<file path="src/rtl/pipeline_stall_controller_if.sv">
// ============================================================================
// Module      : pipeline_stall_controller_if
// Description : Hazard-request inputs and per-stage stall/flush controls of the
//               pipeline stall controller. PERF_CNT_EN adds the perf counters.
// Revision    : 1.0 - initial release
// ============================================================================
`default_nettype none

interface pipeline_stall_controller_if;
    logic        load_use;
    logic        branch_taken;
    logic        md_start;
    logic        md_done;
    logic        dmem_busy;
    logic        PCWrite;
    logic        IF_IDWrite;
    logic        IF_IDFlush;
    logic        ID_EXWrite;
    logic        ID_EXBubble;
    logic        EX_MEMWrite;
    logic        EX_MEMBubble;
    logic        MEM_WBBubble;
    logic        stall_timeout;
    logic [1:0]  ctrl_state;
`ifdef PERF_CNT_EN
    logic [31:0] perf_stall_cycles;
    logic [31:0] perf_flush_events;
`endif

    modport master (
        output load_use, branch_taken, md_start, md_done, dmem_busy,
        input  PCWrite, IF_IDWrite, IF_IDFlush, ID_EXWrite, ID_EXBubble,
               EX_MEMWrite, EX_MEMBubble, MEM_WBBubble, stall_timeout, ctrl_state
`ifdef PERF_CNT_EN
        , input perf_stall_cycles, perf_flush_events
`endif
    );

    modport slave (
        input  load_use, branch_taken, md_start, md_done, dmem_busy,
        output PCWrite, IF_IDWrite, IF_IDFlush, ID_EXWrite, ID_EXBubble,
               EX_MEMWrite, EX_MEMBubble, MEM_WBBubble, stall_timeout, ctrl_state
`ifdef PERF_CNT_EN
        , output perf_stall_cycles, perf_flush_events
`endif
    );
endinterface

`default_nettype wire

</file>
<file path="src/rtl/pipeline_stall_controller.sv">
// ============================================================================
// Module      : pipeline_stall_controller
// Description : Stall/flush sequencer for the 5-stage pipeline with a stall
//               watchdog. Optional macro PERF_CNT_EN adds perf counters.
// Revision    : 1.0 - initial release
// ============================================================================
`default_nettype none

module pipeline_stall_controller #(
    parameter int unsigned CNT_W       = 8,
    parameter int unsigned STALL_LIMIT = 200
) (
    input  wire                            clk,
    input  wire                            rst,
    pipeline_stall_controller_if.slave     ctrl_if
);

    typedef enum logic [1:0] {
        RUN      = 2'd0,
        MD_BUSY  = 2'd1,
        MEM_WAIT = 2'd2
    } state_t;

    typedef enum logic [2:0] {
        ACT_ADV     = 3'd0,
        ACT_FREEZE  = 3'd1,
        ACT_MDHOLD  = 3'd2,
        ACT_FLUSH   = 3'd3,
        ACT_LUSTALL = 3'd4
    } action_t;

    state_t           state_q, state_d;
    logic [CNT_W-1:0] cnt_q, cnt_d;
    logic             timeout_q;
    action_t          action;

    logic pc_we, ifid_we, ifid_flush, idex_we, idex_bub, exmem_we, exmem_bub, memwb_bub;

    // RUN priority rules, also reused by MEM_WAIT once memory is ready
    function automatic void run_rules(output action_t act, output state_t nxt);
        if (ctrl_if.dmem_busy) begin
            act = ACT_FREEZE;
            nxt = MEM_WAIT;
        end else if (ctrl_if.md_start && !ctrl_if.md_done) begin
            act = ACT_MDHOLD;
            nxt = MD_BUSY;
        end else if (ctrl_if.md_start) begin
            act = ACT_ADV;
            nxt = RUN;
        end else if (ctrl_if.branch_taken) begin
            act = ACT_FLUSH;
            nxt = RUN;
        end else if (ctrl_if.load_use) begin
            act = ACT_LUSTALL;
            nxt = RUN;
        end else begin
            act = ACT_ADV;
            nxt = RUN;
        end
    endfunction

    always_comb begin
        action  = ACT_ADV;
        state_d = RUN;
        case (state_q)
            RUN: run_rules(action, state_d);
            MD_BUSY: begin
                if (ctrl_if.md_done && !ctrl_if.dmem_busy) begin
                    action  = ACT_ADV;
                    state_d = RUN;
                end else if (ctrl_if.dmem_busy) begin
                    action  = ACT_FREEZE;
                    state_d = MD_BUSY;
                end else begin
                    action  = ACT_MDHOLD;
                    state_d = MD_BUSY;
                end
            end
            MEM_WAIT: begin
                if (ctrl_if.dmem_busy) begin
                    action  = ACT_FREEZE;
                    state_d = MEM_WAIT;
                end else begin
                    run_rules(action, state_d);
                end
            end
            default: begin
                action  = ACT_ADV;
                state_d = RUN;
            end
        endcase
    end

    always_comb begin
        pc_we      = 1'b1;
        ifid_we    = 1'b1;
        ifid_flush = 1'b0;
        idex_we    = 1'b1;
        idex_bub   = 1'b0;
        exmem_we   = 1'b1;
        exmem_bub  = 1'b0;
        memwb_bub  = 1'b0;
        if (rst) begin
            pc_we      = 1'b0;
            ifid_we    = 1'b0;
            ifid_flush = 1'b1;
            idex_we    = 1'b0;
            idex_bub   = 1'b1;
            exmem_we   = 1'b0;
            exmem_bub  = 1'b1;
            memwb_bub  = 1'b1;
        end else begin
            case (action)
                ACT_FREEZE: begin
                    pc_we     = 1'b0;
                    ifid_we   = 1'b0;
                    idex_we   = 1'b0;
                    exmem_we  = 1'b0;
                    memwb_bub = 1'b1;
                end
                ACT_MDHOLD: begin
                    pc_we     = 1'b0;
                    ifid_we   = 1'b0;
                    idex_we   = 1'b0;
                    exmem_bub = 1'b1;
                end
                ACT_FLUSH: begin
                    ifid_flush = 1'b1;
                    idex_bub   = 1'b1;
                end
                ACT_LUSTALL: begin
                    pc_we    = 1'b0;
                    ifid_we  = 1'b0;
                    idex_bub = 1'b1;
                end
                default: ;
            endcase
        end
    end

    // Stall-length counter: restarts on entering a stall state, saturates at all-ones
    always_comb begin
        cnt_d = '0;
        if (state_d != RUN) begin
            if (state_q == RUN)
                cnt_d = CNT_W'(1);
            else if (cnt_q == {CNT_W{1'b1}})
                cnt_d = cnt_q;
            else
                cnt_d = cnt_q + CNT_W'(1);
        end
    end

    always_ff @(posedge clk or posedge rst) begin
        if (rst) begin
            state_q   <= RUN;
            cnt_q     <= '0;
            timeout_q <= 1'b0;
        end else begin
            state_q <= state_d;
            cnt_q   <= cnt_d;
            if (cnt_d == CNT_W'(STALL_LIMIT))
                timeout_q <= 1'b1;
        end
    end

`ifdef PERF_CNT_EN
    logic [31:0] perf_stall_q;
    logic [31:0] perf_flush_q;

    always_ff @(posedge clk or posedge rst) begin
        if (rst) begin
            perf_stall_q <= '0;
            perf_flush_q <= '0;
        end else begin
            if (!pc_we)
                perf_stall_q <= perf_stall_q + 32'd1;
            if (ifid_flush)
                perf_flush_q <= perf_flush_q + 32'd1;
        end
    end

    assign ctrl_if.perf_stall_cycles = perf_stall_q;
    assign ctrl_if.perf_flush_events = perf_flush_q;
`endif

    assign ctrl_if.PCWrite       = pc_we;
    assign ctrl_if.IF_IDWrite    = ifid_we;
    assign ctrl_if.IF_IDFlush    = ifid_flush;
    assign ctrl_if.ID_EXWrite    = idex_we;
    assign ctrl_if.ID_EXBubble   = idex_bub;
    assign ctrl_if.EX_MEMWrite   = exmem_we;
    assign ctrl_if.EX_MEMBubble  = exmem_bub;
    assign ctrl_if.MEM_WBBubble  = memwb_bub;
    assign ctrl_if.stall_timeout = timeout_q;
    assign ctrl_if.ctrl_state    = state_q;

endmodule

`default_nettype wire

</file>
<file path="src/flat_wrapper.sv">
// flat-port wrapper written by rule: the top's interface ports become plain ports
module pipeline_stall_controller_flat 
#(
    parameter int unsigned CNT_W       = 8,
    parameter int unsigned STALL_LIMIT = 200
)
  (clk, rst, ctrl_if_load_use, ctrl_if_branch_taken, ctrl_if_md_start, ctrl_if_md_done, ctrl_if_dmem_busy, ctrl_if_PCWrite, ctrl_if_IF_IDWrite, ctrl_if_IF_IDFlush, ctrl_if_ID_EXWrite, ctrl_if_ID_EXBubble, ctrl_if_EX_MEMWrite, ctrl_if_EX_MEMBubble, ctrl_if_MEM_WBBubble, ctrl_if_stall_timeout, ctrl_if_ctrl_state);
  pipeline_stall_controller_if ctrl_if_i ();
  input  wire clk;
  input  wire rst;
  input wire logic [$bits(ctrl_if_i.load_use)-1:0] ctrl_if_load_use;
  input wire logic [$bits(ctrl_if_i.branch_taken)-1:0] ctrl_if_branch_taken;
  input wire logic [$bits(ctrl_if_i.md_start)-1:0] ctrl_if_md_start;
  input wire logic [$bits(ctrl_if_i.md_done)-1:0] ctrl_if_md_done;
  input wire logic [$bits(ctrl_if_i.dmem_busy)-1:0] ctrl_if_dmem_busy;
  output wire logic [$bits(ctrl_if_i.PCWrite)-1:0] ctrl_if_PCWrite;
  output wire logic [$bits(ctrl_if_i.IF_IDWrite)-1:0] ctrl_if_IF_IDWrite;
  output wire logic [$bits(ctrl_if_i.IF_IDFlush)-1:0] ctrl_if_IF_IDFlush;
  output wire logic [$bits(ctrl_if_i.ID_EXWrite)-1:0] ctrl_if_ID_EXWrite;
  output wire logic [$bits(ctrl_if_i.ID_EXBubble)-1:0] ctrl_if_ID_EXBubble;
  output wire logic [$bits(ctrl_if_i.EX_MEMWrite)-1:0] ctrl_if_EX_MEMWrite;
  output wire logic [$bits(ctrl_if_i.EX_MEMBubble)-1:0] ctrl_if_EX_MEMBubble;
  output wire logic [$bits(ctrl_if_i.MEM_WBBubble)-1:0] ctrl_if_MEM_WBBubble;
  output wire logic [$bits(ctrl_if_i.stall_timeout)-1:0] ctrl_if_stall_timeout;
  output wire logic [$bits(ctrl_if_i.ctrl_state)-1:0] ctrl_if_ctrl_state;
  assign ctrl_if_i.load_use = ctrl_if_load_use;
  assign ctrl_if_i.branch_taken = ctrl_if_branch_taken;
  assign ctrl_if_i.md_start = ctrl_if_md_start;
  assign ctrl_if_i.md_done = ctrl_if_md_done;
  assign ctrl_if_i.dmem_busy = ctrl_if_dmem_busy;
  assign ctrl_if_PCWrite = ctrl_if_i.PCWrite;
  assign ctrl_if_IF_IDWrite = ctrl_if_i.IF_IDWrite;
  assign ctrl_if_IF_IDFlush = ctrl_if_i.IF_IDFlush;
  assign ctrl_if_ID_EXWrite = ctrl_if_i.ID_EXWrite;
  assign ctrl_if_ID_EXBubble = ctrl_if_i.ID_EXBubble;
  assign ctrl_if_EX_MEMWrite = ctrl_if_i.EX_MEMWrite;
  assign ctrl_if_EX_MEMBubble = ctrl_if_i.EX_MEMBubble;
  assign ctrl_if_MEM_WBBubble = ctrl_if_i.MEM_WBBubble;
  assign ctrl_if_stall_timeout = ctrl_if_i.stall_timeout;
  assign ctrl_if_ctrl_state = ctrl_if_i.ctrl_state;
  pipeline_stall_controller #(.CNT_W(CNT_W), .STALL_LIMIT(STALL_LIMIT)) u_core (.clk(clk), .rst(rst), .ctrl_if(ctrl_if_i));
endmodule
</file>
<file path="config.mk">
export PLATFORM = asap7
export DESIGN_NAME = pipeline_stall_controller_flat
export DESIGN_NICKNAME = d
export VERILOG_FILES = /design/src/rtl/pipeline_stall_controller_if.sv /design/src/rtl/pipeline_stall_controller.sv /design/src/flat_wrapper.sv
export SDC_FILE = /design/constraint.sdc
export NUM_CORES = 1
export LEC_CHECK = 0
export BUFFER_PORTS_ARGS = -buffer_cell BUFx2_ASAP7_75t_R
export CAP_MARGIN = 20
export CELL_PAD_IN_SITES_DETAIL_PLACEMENT = 0
export CELL_PAD_IN_SITES_GLOBAL_PLACEMENT = 1
export CORE_MARGIN = 2.5
export CORE_UTILIZATION = 42
export CORNER = TC
export DETAILED_ROUTE_END_ITERATION = 16
export PLACE_DENSITY_LB_ADDON = 0.1
export SLEW_MARGIN = 0
export SYNTH_ARGS = -nofsm -noshare
export SYNTH_HDL_FRONTEND = slang
export SYNTH_SLANG_ARGS = --single-unit
</file>
<file path="constraint.sdc">
# times in ps, capacitances in fF
create_clock -name clk -period 345 [get_ports clk]
set_input_delay 34.5 -clock clk [delete_from_list [all_inputs] [get_ports clk]]
set_output_delay 34.5 -clock clk [all_outputs]
set_load 2 [all_outputs]
</file>
<file path="asap7_excerpts/config.mk">
# Some lines of asap7/config.mk
# A value set with ?= is a default, which the design's own settings replace.
export DONT_USE_CELLS          = *x1p*_ASAP7* *xp*_ASAP7*
export DONT_USE_CELLS          += SDF* ICG*
export IO_PLACER_H             ?= M4
export IO_PLACER_V             ?= M5
export MIN_ROUTING_LAYER       ?= M2
export MIN_CLK_ROUTING_LAYER   ?= M4
export MAX_ROUTING_LAYER       ?= M7
</file>
<file path="asap7_excerpts/tech.lef">
# Some lines of asap7/lef/asap7_tech_1x_201209.lef
LAYER M2
  TYPE ROUTING ;
  DIRECTION HORIZONTAL ;
  WIDTH 0.018 ;
  PITCH 0.045 0.036 ;
END M2
LAYER M3
  TYPE ROUTING ;
  DIRECTION VERTICAL ;
  PITCH 0.036 ;
  WIDTH 0.018 ;
END M3
LAYER M4
  TYPE ROUTING ;
  DIRECTION HORIZONTAL ;
  PITCH 0.048 ;
  WIDTH 0.024 ;
END M4
LAYER M5
  TYPE ROUTING ;
  DIRECTION VERTICAL ;
  PITCH 0.048 ;
  WIDTH 0.024 ;
END M5
LAYER M6
  TYPE ROUTING ;
  DIRECTION HORIZONTAL ;
  PITCH 0.064 ;
  WIDTH 0.032 ;
END M6
LAYER M7
  TYPE ROUTING ;
  DIRECTION VERTICAL ;
  PITCH 0.064 ;
  WIDTH 0.032 ;
  TYPE ROUTING ;
  DIRECTION VERTICAL ;
END M7
# Some lines of asap7/lef/asap7sc7p5t_28_R_1x_220121a.lef
SITE asap7sc7p5t
  CLASS CORE ;
  SIZE 0.054 BY 0.270 ;
END asap7sc7p5t
</file>
<file path="asap7_excerpts/setRC.tcl">
# Some lines of asap7/setRC.tcl
# Resistance in kohm and capacitance in fF, per um of wire. Final timing uses extracted values instead.
set_layer_rc -layer M2 -resistance 4.62311E-02 -capacitance 1.84542E-01
set_layer_rc -layer M3 -resistance 3.63251E-02 -capacitance 1.53955E-01
set_layer_rc -layer M4 -resistance 2.03083E-02 -capacitance 1.89434E-01
set_layer_rc -layer M5 -resistance 1.93005E-02 -capacitance 1.71593E-01
set_layer_rc -layer M6 -resistance 1.18619E-02 -capacitance 1.76146E-01
set_layer_rc -layer M7 -resistance 1.25311E-02 -capacitance 1.47030E-01
set_wire_rc -signal -resistance 3.23151E-02 -capacitance 1.73323E-01
set_wire_rc -clock -resistance 5.13971E-02 -capacitance 1.44549E-01
</file>
<file path="asap7_excerpts/cells.lib">
/* Parts of the Liberty data used for synthesis and timing (excerpt, values as in the source).
   Cells: for some kinds of gate, the type with the most total area after synthesis of the first
   run. Some cells of the worst setup path after synthesis of the first run are included. Some of
   that path's arcs have their delay table, with only the index points near the path's slews and
   loads. Where several tables fit an arc's edges, the slowest sets its delay; tables that set no
   delay on this path are left out. Further tables are examples, with their first few index points
   only. Units and nominal conditions, the same in each file, are given once. Other cells,
   attributes and tables are omitted. */
/* asap7/lib/NLDM/asap7sc7p5t_AO_RVT_TT_nldm_211120.lib.gz */
library (asap7sc7p5t_AO_RVT_TT_nldm_211120) {
  delay_model : table_lookup;
  capacitive_load_unit (1,ff);
  leakage_power_unit : "1pW";
  time_unit : "1ps";
  voltage_unit : "1V";
  input_threshold_pct_fall : 50;
  input_threshold_pct_rise : 50;
  nom_temperature : 25;
  nom_voltage : 0.7;
  output_threshold_pct_fall : 50;
  output_threshold_pct_rise : 50;
  slew_lower_threshold_pct_fall : 10;
  slew_lower_threshold_pct_rise : 10;
  slew_upper_threshold_pct_fall : 90;
  slew_upper_threshold_pct_rise : 90;
  operating_conditions (PVT_0P7V_25C) {
    process : 1;
    temperature : 25;
    voltage : 0.7;
  }
  lu_table_template (delay_template_7x7_x1) {
    variable_1 : input_net_transition;
    variable_2 : total_output_net_capacitance;
  }
  cell (AO21x1_ASAP7_75t_R) {
    area : 0.08748;
    leakage_power () {
      value : 121.333;
    }
    pin (Y) {
      direction : output;
      function : "(A1 * A2) + (B)";
    }
    pin (A1) {
      direction : input;
      capacitance : 0.556025;
    }
    pin (A2) {
      direction : input;
      capacitance : 0.57002;
    }
    pin (B) {
      direction : input;
      capacitance : 0.570737;
    }
  }
  cell (AO221x1_ASAP7_75t_R) {
    area : 0.1458;
    pin (Y) {
      direction : output;
      function : "(A1 * A2) + (B1 * B2) + (C)";
      timing () {
        related_pin : "B2";
        timing_sense : positive_unate;
        timing_type : combinational;
        when : "(A1 * !A2 * B1 * !C)";
        cell_fall (delay_template_7x7_x1) {
          index_1 ("10, 20");
          index_2 ("0.72, 1.44, 2.88, 5.76");
          values ( \
            "28.7274, 32.323, 38.2752, 48.5892", \
            "31.5795, 35.1808, 41.1322, 51.4441" \
          );
        }
      }
    }
    pin (A1) {
      direction : input;
      capacitance : 0.47191;
    }
    pin (A2) {
      direction : input;
      capacitance : 0.437606;
    }
    pin (B1) {
      direction : input;
      capacitance : 0.517836;
    }
    pin (B2) {
      direction : input;
      capacitance : 0.484954;
    }
    pin (C) {
      direction : input;
      capacitance : 0.481658;
    }
  }
}
/* asap7/lib/NLDM/asap7sc7p5t_INVBUF_RVT_TT_nldm_220122.lib.gz */
library (asap7sc7p5t_INVBUF_RVT_TT_nldm_211120) {
  lu_table_template (delay_template_7x7_x1) {
    variable_1 : input_net_transition;
    variable_2 : total_output_net_capacitance;
  }
  cell (BUFx6f_ASAP7_75t_R) {
    area : 0.1458;
    pin (Y) {
      direction : output;
      function : "A";
      timing () {
        related_pin : "A";
        timing_sense : positive_unate;
        timing_type : combinational;
        cell_fall (delay_template_7x7_x1) {
          index_1 ("5, 10, 20, 40, 80");
          index_2 ("2.88, 5.76");
          values ( \
            "15.8558, 18.1043", \
            "17.6858, 19.9362", \
            "21.2604, 23.4789", \
            "27.2737, 29.6023", \
            "35.5785, 38.1133" \
          );
        }
      }
    }
    pin (A) {
      direction : input;
      capacitance : 1.20287;
    }
  }
  cell (INVx1_ASAP7_75t_R) {
    area : 0.04374;
    pin (Y) {
      direction : output;
      function : "!A";
      timing () {
        related_pin : "A";
        timing_sense : negative_unate;
        timing_type : combinational;
        cell_rise (delay_template_7x7_x1) {
          index_1 ("10, 20, 40");
          index_2 ("0.72, 1.44");
          values ( \
            "8.69936, 11.6159", \
            "11.5932, 15.2686", \
            "15.6899, 20.6986" \
          );
        }
      }
    }
    pin (A) {
      direction : input;
      capacitance : 0.619928;
    }
  }
}
/* asap7/lib/NLDM/asap7sc7p5t_SEQ_RVT_TT_nldm_220123.lib */
library (asap7sc7p5t_SEQ_RVT_TT_nldm_220123) {
  lu_table_template (delay_template_7x7) {
    variable_1 : input_net_transition;
    variable_2 : total_output_net_capacitance;
  }
  power_lut_template (passive_power_template_7x1) {
    variable_1 : input_transition_time;
  }
  cell (DFFASRHQNx1_ASAP7_75t_R) {
    area : 0.37908;
    leakage_power () {
      value : 288.555;
    }
    pin (QN) {
      direction : output;
      function : "IQN";
      timing () {
        related_pin : "CLK";
        timing_sense : non_unate;
        timing_type : rising_edge;
        cell_fall (delay_template_7x7) {
          index_1 ("5, 10, 20");
          index_2 ("0.72, 1.44");
          values ( \
            "52.3163, 58.133", \
            "54.0278, 59.8579", \
            "57.3852, 63.2169" \
          );
        }
      }
    }
    pin (CLK) {
      direction : input;
      capacitance : 0.462899;
      internal_power () {
        when : "(!D * !RESETN * !SETN * !QN)";
        rise_power (passive_power_template_7x1) {
          index_1 ("5, 10, 20");
          values ( \
            "0.267014, 0.264108, 0.259228" \
          );
        }
      }
    }
    pin (D) {
      direction : input;
      capacitance : 0.561679;
    }
    pin (RESETN) {
      direction : input;
      capacitance : 0.73979;
    }
    pin (SETN) {
      direction : input;
      capacitance : 1.07945;
    }
    ff (IQN,IQNN) {
      clear : "!SETN";
      clocked_on : "CLK";
      next_state : "!D";
      preset : "!RESETN";
    }
  }
}
/* asap7/lib/NLDM/asap7sc7p5t_SIMPLE_RVT_TT_nldm_211120.lib.gz */
library (asap7sc7p5t_SIMPLE_RVT_TT_nldm_211120) {
  lu_table_template (delay_template_7x7_x1) {
    variable_1 : input_net_transition;
    variable_2 : total_output_net_capacitance;
  }
  power_lut_template (power_template_7x7_x1) {
    variable_1 : input_transition_time;
    variable_2 : total_output_net_capacitance;
  }
  cell (NOR2x1_ASAP7_75t_R) {
    area : 0.08748;
    leakage_power () {
      value : 82.0628;
    }
    pin (Y) {
      direction : output;
      function : "(!A * !B)";
      internal_power () {
        related_pin : "B";
        rise_power (power_template_7x7_x1) {
          index_1 ("5, 10, 20");
          index_2 ("0.72, 1.44");
          values ( \
            "0.228081, 0.232551", \
            "0.22085, 0.227728", \
            "0.215885, 0.21955" \
          );
        }
      }
    }
    pin (A) {
      direction : input;
      capacitance : 1.00136;
    }
    pin (B) {
      direction : input;
      capacitance : 1.01718;
    }
  }
  cell (OR4x1_ASAP7_75t_R) {
    area : 0.10206;
    pin (Y) {
      direction : output;
      function : "(A) + (B) + (C) + (D)";
      timing () {
        related_pin : "D";
        timing_sense : positive_unate;
        timing_type : combinational;
        cell_fall (delay_template_7x7_x1) {
          index_1 ("10, 20");
          index_2 ("0.72, 1.44");
          values ( \
            "37.6846, 41.7428", \
            "39.549, 43.6281" \
          );
        }
      }
    }
    pin (A) {
      direction : input;
      capacitance : 0.596175;
    }
    pin (B) {
      direction : input;
      capacitance : 0.551855;
    }
    pin (C) {
      direction : input;
      capacitance : 0.547777;
    }
    pin (D) {
      direction : input;
      capacitance : 0.567232;
    }
  }
  cell (OR5x1_ASAP7_75t_R) {
    area : 0.11664;
    pin (Y) {
      direction : output;
      function : "(A) + (B) + (C) + (D) + (E)";
      timing () {
        related_pin : "C";
        timing_sense : positive_unate;
        timing_type : combinational;
        cell_fall (delay_template_7x7_x1) {
          index_1 ("10, 20");
          index_2 ("0.72, 1.44");
          values ( \
            "44.1317, 48.6544", \
            "46.1618, 50.6988" \
          );
        }
      }
    }
    pin (A) {
      direction : input;
      capacitance : 0.516661;
    }
    pin (B) {
      direction : input;
      capacitance : 0.469667;
    }
    pin (C) {
      direction : input;
      capacitance : 0.468006;
    }
    pin (D) {
      direction : input;
      capacitance : 0.468636;
    }
    pin (E) {
      direction : input;
      capacitance : 0.505944;
    }
  }
}
</file>
The excerpt's cells in the synthesized netlist of the first run
instances and area
  cell type                      number  area of all instances (µm²)
  DFFASRHQNx1                    11      4.170
  NOR2x1                         7       0.612
  AO21x1                         6       0.525
  INVx1                          12      0.525
  AO221x1                        2       0.292
  BUFx6f                         2       0.292
  OR5x1                          1       0.117
  OR4x1                          1       0.102
  types not in the excerpt (22)  42      4.738
  all cells                      84      11.372

Worst setup path after synthesis of the first run, arc by arc
No wires, ideal clock.

launch
  path kind = flip-flop to flip-flop
  launch clock arrival = 0.0 ps

arc by arc
  cell type    timing arc  edges         input transition (ps)  fanout  load capacitance (fF)  cell delay (ps)  output arrival (ps)
  DFFASRHQNx1  CLK -> QN   rise -> fall  0.0                    1       1.20                   54.5             54.5
  BUFx6f       A -> Y      fall -> fall  25.6                   7       5.17                   24.7             79.2
  OR5x1        C -> Y      fall -> fall  11.0                   1       1.20                   47.4             126.6
  BUFx6f       A -> Y      fall -> fall  19.9                   7       5.44                   23.2             149.8
  OR4x1        D -> Y      fall -> fall  11.0                   2       1.03                   39.6             189.4
  AO221x1      B2 -> Y     fall -> fall  16.6                   2       1.64                   35.0             224.4
  INVx1        A -> Y      fall -> rise  18.4                   1       0.56                   10.4             234.8

end of the path
  arrival time = 234.8 ps
  data required time = 325.0 ps
  setup slack = 90.3 ps

==> results of run 1 <==
## flip-flops by register name, summed over array words and instances (netlist names)
signal                        cells
u_core.cnt_q                      8
u_core.ctrl_if.stall_timeout      1
u_core.ctrl_if.ctrl_state         2
## area by class of cell
type	count	area [µm²]	area share, %
tie	11	0.481	3.49
clock buffer	4	0.292	2.12
inverter	13	0.583	4.23
timing repair buffer	17	1.24	8.99
sequential	11	4.17	30.3
tap	36	1.05	7.62
multi-input combinational	53	5.96	43.3
## through the flow
| step | utilization (%) | hold slack [ps] | cell area (µm²) | std cells |
|---|---|---|---|---|
| CTS | 55.3 | 18.9 | 13.8 | 145 |
| floorplan | - | 38.6 | 11.8 | 94 |
| detailed placement | 54.1 | 64.5 | 13.5 | 141 |
| finish | 55.3 | 20.3 | 13.8 | 145 |
| global route | 55.3 | 17.8 | 13.8 | 145 |
| global placement | 54.1 | 64.0 | 13.5 | 141 |
## per-layer routing
metal / track usage [%] / wire (µm) / part of all wire [%] / vias to the layer above
M1: - / - / - / 321
M2: 4.68 / 72 / 35 / 423
M3: 4.95 / 104 / 50 / 30
M4: 2.06 / 19 / 9.1 / 17
M5: 1.20 / 10 / 4.8 / 0
M6: 0 / 0 / 0 / 0
M7: 0 / 0 / 0 / -
## critical path, stage by stage (launching register included)
cell and delay (ps):
DFFASRHQNx1 89, AND3x1 40, AND3x1 31, NOR3x1 19, BUFx2 25
## Yosys cell counts (2+ instances only)
cell,n,share of area [%]
AND2x2,4,3.1
AND3x1,4,3.1
AO21x1,6,4.6
AO221x1,2,2.6
AOI21x1,2,2.1
BUFx2,2,1.3
BUFx3,2,1.5
BUFx6f,2,2.6
DFFASRHQNx1,11,37
INVx1,12,4.6
NAND2x1,2,1.5
NOR2x1,7,5.4
NOR3x1,2,2.8
OA21x2,3,2.7
OAI21x1,4,4.1
OR3x1,3,2.3
XNOR2x2,3,4.2
## worst max path at each step
stage / startpoint / to / slack [ps] / depth (start not counted)
CTS: u_core.ctrl_if.ctrl_state[0] / ctrl_if_IF_IDWrite / 61 / 4
floorplan: u_core.cnt_q[0] / u_core.cnt_q[0] / 90 / 6
global placement: u_core.cnt_q[0] / u_core.cnt_q[0] / 75 / 4
detailed placement: u_core.cnt_q[0] / u_core.cnt_q[0] / 73 / 4
finish: u_core.ctrl_if.ctrl_state[0] / ctrl_if_PCWrite / 64 / 4
global route: u_core.ctrl_if.ctrl_state[0] / ctrl_if_IF_IDWrite / 53 / 4
## where the power goes
part           internal (mW)  total, mW  switching, mW
clock network         0.0117     0.0236         0.0119
registers             0.0259     0.0298        0.00392
logic                 0.0101     0.0218         0.0116
## placed cells by master (no fill, tap or decap), drive strengths merged, types with 2 or more instances in the layout
master,netlist,final
AND2,4,4
AND3,4,4
AND4,2,2
AO21,6,6
AO221,2,2
AOI21,2,2
BUF,6,21
DFFASRHQN,11,11
INV,13,13
NAND2,2,2
NOR2,7,7
NOR3,2,2
OA21,3,3
OAI21,4,4
OR3,3,3
OR4,2,2
TIEHI,1,11
XNOR2,3,3
## logic make-up after synthesis
logic type / Yosys count / share of synthesized area (%)
other: 1 / 0.385
AND/OR/NAND/NOR: 28 / 23.8
flip-flops: 11 / 36.7
AO/OA/AOI/OAI: 21 / 22.9
buffers and inverters: 19 / 10.5
XOR/XNOR: 4 / 5.64
==> impl_metrics.json, run 1 <==
{
  "status": "completed",
  "nFillCells": 144,
  "clk_path_buf_depth": 2,
  "fin_skew_ps": 2.27,
  "r2r_end": "u_core.cnt_q[0]",
  "power.density_nw_per_um2": 5460,
  "power.total_mw": 0.0752,
  "ctsHoldBuffers": 0,
  "drive_gt1_share_pct": 35.8,
  "ys_seq_elements": 11,
  "groute.usage.overall_pct": 2.61,
  "cts_setup_buffers": 0,
  "grt-ovfl-total": 0,
  "wl_per_cell_um": 1.43,
  "grt_start_max_net_pins": 13,
  "maxSlewHeadroom_pct": 67.2,
  "start_kind": "register",
  "hold_end": "u_core.ctrl_if.ctrl_state[1]",
  "clk_latency_ps": 40,
  "ys.warnings.count": 1,
  "fin_ws_ps": 64.0,
  "worst_ir_drop_vdd_v": 0.00226,
  "die-height_um": 10.2,
  "vias": 791,
  "ff2ff_path_depth": 4,
  "cts_max_level": 1,
  "diodes": 0,
  "fmax_ghz": 3.56,
  "worstMarginPinSlew_ps": 105,
  "synth.avg_cell_area_um2": 0.135,
  "required_ps": 311,
  "post_cts_resized": 0,
  "antenna_left": 0,
  "std_cell_rows": 18,
  "routed_via_density": 5.46,
  "dr.pass1.iters": 2,
  "pre_cts_slack_ps": 72.6,
  "syn_area_um2": 11.4,
  "drv_cap": 0,
  "io-pin-count": 18,
  "crit_type": "reg -> out",
  "hpwl_um": 179,
  "drt_first_iter_violations": 8,
  "r2r-start": "u_core.cnt_q[0]",
  "fin_crit_ps": 281,
  "hold_viol": 0,
  "async_flop_share_pct": 100,
  "rrSetupSlack_ps": 73,
  "critPathCaptureType": "primary output",
  "synth.distinct_cells": 30,
  "numCtsBuffers": 3,
  "io_buffers": 17,
  "drcViolationCount": 0,
  "nNetsFinal": 117,
  "start_util_pct": 45.6,
  "netlist_instances": 84,
  "min_from": "ctrl_if_dmem_busy",
  "ys.flop_type": "DFFASRHQNx1",
  "seq_area_frac_synth_pct": 36.7,
  "cts_tree": "built",
  "clk_pin_slew_ps": 19,
  "routabilityCongestion": 0.477,
  "finalSetupViolations": 0,
  "clock-sinks": 11,
  "path_max_fanout": 9,
  "grt_setup_unrepaired": "no",
  "hp-class": "in -> reg",
  "fin_setup_tns_ps": 0,
  "area_growth_pct": 21.2,
  "core_area_um2": 24.9,
  "p_leak_nw": 8.90,
  "slew_violations": 0,
  "routed_wl_um": 208,
  "die_x_um": 10.2,
  "crit_arrival_ps": 247,
  "fin_crit_sh_pct": 81.4,
  "design.die.area_um2": 104,
  "hold_depth": 2,
  "grt_pass1_wl_um": 334,
  "root_buffer": "BUFx2",
  "grt_pass1_vias": 734
}
Note: power is estimated with default switching activity, not from simulation.
==> inputs of run 2 (changes only) <==
- ABC_AREA: not set -> 1
- clock period: 345 -> 260 ps (I/O delays scaled with it)
==> run 2 against run 1 <==
Net effect: the flow now finishes with violations (negative setup slack); synthesized cell count is 14% higher; design area rose by 21%; worst setup slack got worse by 79 ps; sequential power is 26% higher; global-route usage up 0.11 points; combinational power rose by 120%; via count rose by 13%; final cell count rose by 21%; clock skew is essentially flat; clock-buffer cell count unchanged; clock power increased by 33%; hold slack got worse by 7.6 ps.
==> impl_metrics.json, run 2 <==
{
  "grt-ovfl-total": 0,
  "diodes": 0,
  "dp_cells": 164,
  "synth_common_cells": "INVx1, NOR2x1, DFFASRHQNx1, AND2x2",
  "vias": 895,
  "clock-sinks": 11,
  "path_delay_family": "simple AND/OR/NAND/NOR gates",
  "critPathCaptureType": "primary output",
  "ys.warnings.count": 1,
  "drv_cap": 0,
  "largest_reg_flops": 8,
  "netlist_instances": 96,
  "cp_cell_sequence": "BUFx6f, INVx5, NOR2x2, AOI22x1, AND3x1, AND2x2, BUFx6f",
  "nFillCells": 143,
  "finalSetupViolations": 6,
  "synth.avg_cell_area_um2": 0.124,
  "fin_crit_ps": 275,
  "fin_crit_sh_pct": 106,
  "grt_pass1_vias": 790,
  "fin_area_um2": 16.7,
  "path_max_fanout": 3,
  "p_sw_mw": 0.0430,
  "layout_common_cells": "INVx1, BUFx2, NOR2x1",
  "area_growth_pct": 40.0,
  "root_buffer": "BUFx2",
  "hpwl_um": 209,
  "holdWs_ps": 12.7,
  "final_common_cell": "INVx1",
  "clk_latency_ps": 39,
  "status": "finished with violations",
  "core_area_um2": 25.5,
  "routabilityCongestion": 0.466,
  "p_int_mw": 0.0732,
  "die-height_um": 10.3,
  "async_flop_share_pct": 100,
  "groute.usage.overall_pct": 2.72,
  "route.m4.wl_um": 20,
  "p_clk_share_pct": 26.9,
  "routed_via_density": 5.09,
  "design.die.area_um2": 107,
  "cts_tree": "built",
  "io_buffers": 17,
  "grt_pass1_wl_um": 380,
  "power.density_nw_per_um2": 6970,
  "fin_ws_ps": -15.1,
  "clk_pin_slew_ps": 20,
  "dr.pass1.iters": 2,
  "seq_area_frac_synth_pct": 35.0,
  "cpMostUsedCell": "BUFx6f",
  "seqCellArea_um2": 4.17,
  "violations": "negative setup slack",
  "power.total_mw": 0.116,
  "yosysMostFrequentCell": "INVx1",
  "antenna_left": 0,
  "finalNonFillerCells": 176,
  "maxSlewHeadroom_pct": 81.5,
  "p_seq_share_pct": 32.2,
  "numCtsBuffers": 3,
  "grt_setup_unrepaired": "yes",
  "pre_cts_slack_ps": 4.19,
  "cts_max_level": 1,
  "syn_area_um2": 11.9,
  "ctsHoldBuffers": 0,
  "wirelength_m2_um": 102,
  "io-pin-count": 18,
  "die_x_um": 10.3,
  "yosysTopAreaCell": "DFFASRHQNx1",
  "wl_per_cell_um": 1.35,
  "top_layer_used": "M5",
  "routed_wl_um": 238,
  "top_register": "u_core.cnt_q",
  "slew_violations": 0,
  "drt_first_iter_violations": 31,
  "required_ps": 234,
  "slowest_delay_ps": 66,
  "placed_area_um2": 15.1,
  "worstMarginPinSlew_ps": 59.1,
  "p_leak_nw": 13.0,
  "slowest_stage": "DFFASRHQNx1",
  "ys_seq_elements": 11,
  "p_comb_share_pct": 40.8,
  "wl_m3_um": 93,
  "nNetsFinal": 148,
  "ys.flop_type": "DFFASRHQNx1",
  "synth.area.top_cells": "DFFASRHQNx1, NOR2x1, OAI21x1, INVx1, AND2x2",
  "start_util_pct": 46.8,
  "switching_share_pct": 37.0,
  "grt_start_max_net_pins": 12,
  "std_cell_rows": 18,
  "fin_skew_ps": 2.24,
  "crit_arrival_ps": 249,
  "clk_path_buf_depth": 2,
  "synth.distinct_cells": 21,
  "start_kind": "register",
  "crit_type": "reg -> out",
  "hold_viol": 0,
  "worst_ir_drop_vdd_v": 0.00335,
  "cp_num_buf_inv": 3,
  "multiInputGateArea_um2": 6.77,
  "fmax_ghz": 3.63,
  "drive_gt1_share_pct": 38.6,
  "drcViolationCount": 0,
  "synth_top_area_share_pct": 35.0,
  "hp-class": "in -> async"
}
-- run 2: per-layer routing --
metal	up-vias	global-route usage, %
M7	-	0
M6	0	0
M5	0	1.72
M4	16	1.04
M3	44	4.06
M2	465	6.63
M1	370	-
-- run 2: kinds of logic (layout without fill, tap and decap cells) --
logic type / after synthesis / in the layout / synth area share, %
other: 1 / 11 / 0.367
and+or+nand+nor: 42 / 42 / 35.9
AOI/OAI and AO/OA: 19 / 19 / 18.1
xor gates and xnor gates: 1 / 1 / 1.35
buffers and inverters: 22 / 56 / 9.30
DFF: 11 / 11 / 35.0
-- run 2: path summary, 6_finish.rpt --
path / startpoint / end / slack (ps) / cells past startpoint
min in group clk: ctrl_if_dmem_busy / u_core.ctrl_if.ctrl_state[1] / 20 / 2
max in group asynchronous: rst / u_core.ctrl_if.ctrl_state[0] / 228 / 3
worst max register to register: u_core.ctrl_if.ctrl_state[0] / u_core.ctrl_if.stall_timeout / -2 / 12
worst min-delay path: rst / u_core.cnt_q[0] / 13 / 3
worst min register to register: u_core.ctrl_if.stall_timeout / u_core.ctrl_if.stall_timeout / 56 / 1
worst max-delay path: u_core.ctrl_if.ctrl_state[0] / ctrl_if_PCWrite / -15 / 7
-- run 2: what timing repair did --
| item | in CTS | in global routing |
|---|---|---|
| gates resized for setup | 6 | 5 |
| pin swaps | 5 | 6 |
| endpoints found under the setup margin | 5 | 6 |
| setup buffers | 5 | 3 |
| endpoints found under the hold margin | 0 | 0 |
-- run 2: cell type report --
type / count / area share (%)
tie cells: 11 / 2.88
flip-flops and latches: 11 / 25.0
well taps: 36 / 6.29
multi-input cells: 62 / 40.6
repair buffers: 31 / 17.3
inverters: 21 / 6.21
clock buffers: 4 / 1.75
-- run 2: power groups by stage --
| stage | logic (mW) | clock network, mW | registers, mW |
|---|---|---|---|
| 4_1_cts | 0.0438 | 0.0317 | 0.0374 |
| 5_1_grt | 0.0501 | 0.0336 | 0.0376 |
| 3_5_place_dp | 0.0380 | 0 | 0.0391 |
| 2_1_floorplan | 0.0277 | 0 | 0.0388 |
| 3_3_place_gp | 0.0380 | 0 | 0.0390 |
| 6_report | 0.0475 | 0.0313 | 0.0375 |
-- run 2: worst min-delay path: stages --
cell and delay [ps]:
BUFx2 17, INVx1 12, BUFx3 29
-- run 2: per-stage QoR --
step | setup TNS, ps | utilization (%)
6_report | -52.1 | 65.5
5_1_grt | -113 | 65.5
4_1_cts | -39.7 | 63.1
3_5_place_dp | 0 | 59.3
3_3_place_gp | 0 | 59.3
2_1_floorplan | 0 | -
==> inputs of run 3 (changes only) <==
- CORE_UTILIZATION: 42 -> 38
- clock period: 260 -> 231 ps (I/O delays scaled with it)
==> run 3 against run 2 <==
Net effect: the run still ends with negative setup slack unresolved; clock power rose by 20%; non-clock buffer count rose by 7; design area rose by 3.9%; final cell count rose by 5.1%; critical path type unchanged.
==> impl_metrics.json, run 3 (synthesized netlist as in run 2, its figures left out) <==
{
  "multiInputGateArea_um2": 6.77,
  "start_kind": "register",
  "finalSetupViolations": 10,
  "hpwl_um": 217,
  "dp_cells": 176,
  "p_leak_nw": 14.6,
  "die-height_um": 10.6,
  "critPathCaptureType": "primary output",
  "grt_pass1_vias": 887,
  "final_common_cell": "BUFx3",
  "power.total_mw": 0.133,
  "grt_pass1_wl_um": 408,
  "nFillCells": 163,
  "maxSlewHeadroom_pct": 84.3,
  "vias": 953,
  "clock-sinks": 11,
  "worst_ir_drop_vdd_v": 0.00286,
  "wirelength_m2_um": 100,
  "drive_gt1_share_pct": 43.5,
  "layout_common_cells": "BUFx3, BUFx2, INVx1, NOR2x1",
  "slew_violations": 0,
  "diodes": 0,
  "std_cell_rows": 19,
  "hp-class": "in -> async",
  "antenna_left": 0,
  "fin_skew_ps": 3.54,
  "slowest_delay_ps": 62,
  "clk_latency_ps": 42,
  "p_comb_share_pct": 40.3,
  "drv_cap": 0,
  "holdWs_ps": 10.7,
  "io-pin-count": 18,
  "largest_reg_flops": 8,
  "pre_cts_slack_ps": -18.2,
  "seqCellArea_um2": 4.17,
  "clk_pin_slew_ps": 23,
  "cp_cell_sequence": "BUFx6f, INVx5, NOR2x2, AOI22x1, AND3x4, AND2x4, BUFx6f",
  "p_clk_share_pct": 28.2,
  "groute.usage.overall_pct": 2.85,
  "path_max_fanout": 5,
  "routed_via_density": 5.15,
  "fmax_ghz": 3.80,
  "route.m4.wl_um": 23,
  "core_area_um2": 28.3,
  "path_delay_family": "simple AND/OR/NAND/NOR gates",
  "io_buffers": 17,
  "dr.pass1.iters": 4,
  "power.density_nw_per_um2": 7670,
  "drcViolationCount": 0,
  "p_seq_share_pct": 31.5,
  "start_util_pct": 42.2,
  "cpMostUsedCell": "BUFx6f",
  "die_x_um": 10.6,
  "routabilityCongestion": 0.484,
  "cp_num_buf_inv": 3,
  "worstMarginPinSlew_ps": 50.1,
  "required_ps": 208,
  "hold_viol": 0,
  "design.die.area_um2": 112,
  "violations": "negative setup slack",
  "wl_per_cell_um": 1.35,
  "finalNonFillerCells": 185,
  "crit_arrival_ps": 240,
  "drt_first_iter_violations": 4,
  "fin_crit_ps": 263,
  "grt-ovfl-total": 0,
  "switching_share_pct": 38.1,
  "cts_max_level": 1,
  "top_register": "u_core.cnt_q",
  "cts_tree": "built",
  "root_buffer": "BUFx2",
  "p_int_mw": 0.0822,
  "fin_ws_ps": -32.1,
  "area_growth_pct": 45.5,
  "routed_wl_um": 250,
  "fin_util_pct": 61.4,
  "clk_path_buf_depth": 2,
  "slowest_stage": "DFFASRHQNx1",
  "grt_start_max_net_pins": 12,
  "grt_setup_unrepaired": "yes",
  "status": "finished with violations",
  "p_sw_mw": 0.0507,
  "crit_type": "reg -> out",
  "nNetsFinal": 155,
  "numCtsBuffers": 3,
  "wl_m3_um": 118,
  "fin_crit_sh_pct": 114
}
run 3: cell count changes in the layout (fill, tap and decap cells not counted):
cell | before | now
BUFx6f | 6 | 5
BUFx3 | 13 | 21
INVx1 | 18 | 15
INVx2 | 0 | 3
run 3: worst paths after layout:
kind | start | endpoint | slack [ps] | cells after the start
worst max register to register | u_core.ctrl_if.ctrl_state[0] | u_core.ctrl_if.stall_timeout | -12 | 10
max in group asynchronous | rst | u_core.cnt_q[2] | 199 | 3
worst min register to register | u_core.ctrl_if.stall_timeout | u_core.ctrl_if.stall_timeout | 56 | 1
worst max-delay path | u_core.ctrl_if.ctrl_state[0] | ctrl_if_PCWrite | -32 | 7
worst min-delay path | rst | u_core.cnt_q[4] | 11 | 3
min in group clk | ctrl_if_dmem_busy | u_core.ctrl_if.ctrl_state[1] | 19 | 2
run 3: what timing repair did:
item                       4_1_cts  5_1_grt
hold buffers                     0        0
pin swaps                       11        8
setup endpoints to repair       11       13
setup buffers                    4        2
resized for setup               11        4
run 3: cell type report:
type / count / share of cell area [%]
flip-flops and latches: 11 / 24.1
repair buffers: 38 / 19.8
inverters: 21 / 6.22
multi-input cells: 62 / 39.0
tie cells: 11 / 2.78
well taps: 38 / 6.39
clock buffers: 4 / 1.68
run 3: power groups by stage:
stage | Combinational [mW] | Sequential, mW | Clock, mW
after floorplan | 0.0323 | 0.0437 | 0
after global placement | 0.0465 | 0.0438 | 0
after detailed placement | 0.0466 | 0.0438 | 0
after CTS | 0.0532 | 0.0419 | 0.0375
after global routing | 0.0563 | 0.0420 | 0.0395
final | 0.0536 | 0.0418 | 0.0375
run 3: worst register-to-register path: cells and delay by family, from the launching register on:
kind            cells  stage delay, ps
compound gates      3              47
flops               1              62
buf+inv             4              72
simple gates        3              47
run 3: through the flow:
step           setup TNS (ps)  instance area (µm²)
6_report                 -155                 17.3
5_1_grt                  -250                 17.3
4_1_cts                  -140                 17.2
3_5_place_dp            -20.0                 16.2
3_3_place_gp            -15.3                 16.2
2_1_floorplan           -21.6                 12.5
run 3: metal layers:
metal,vias to the layer above,part of all wire [%],GRT usage [%]
M7,-,0,0
M6,0,0,0
M5,0,2.8,1.02
M4,12,9.2,1.51
M3,37,47,5.33
M2,520,40,6.08
M1,384,-,-
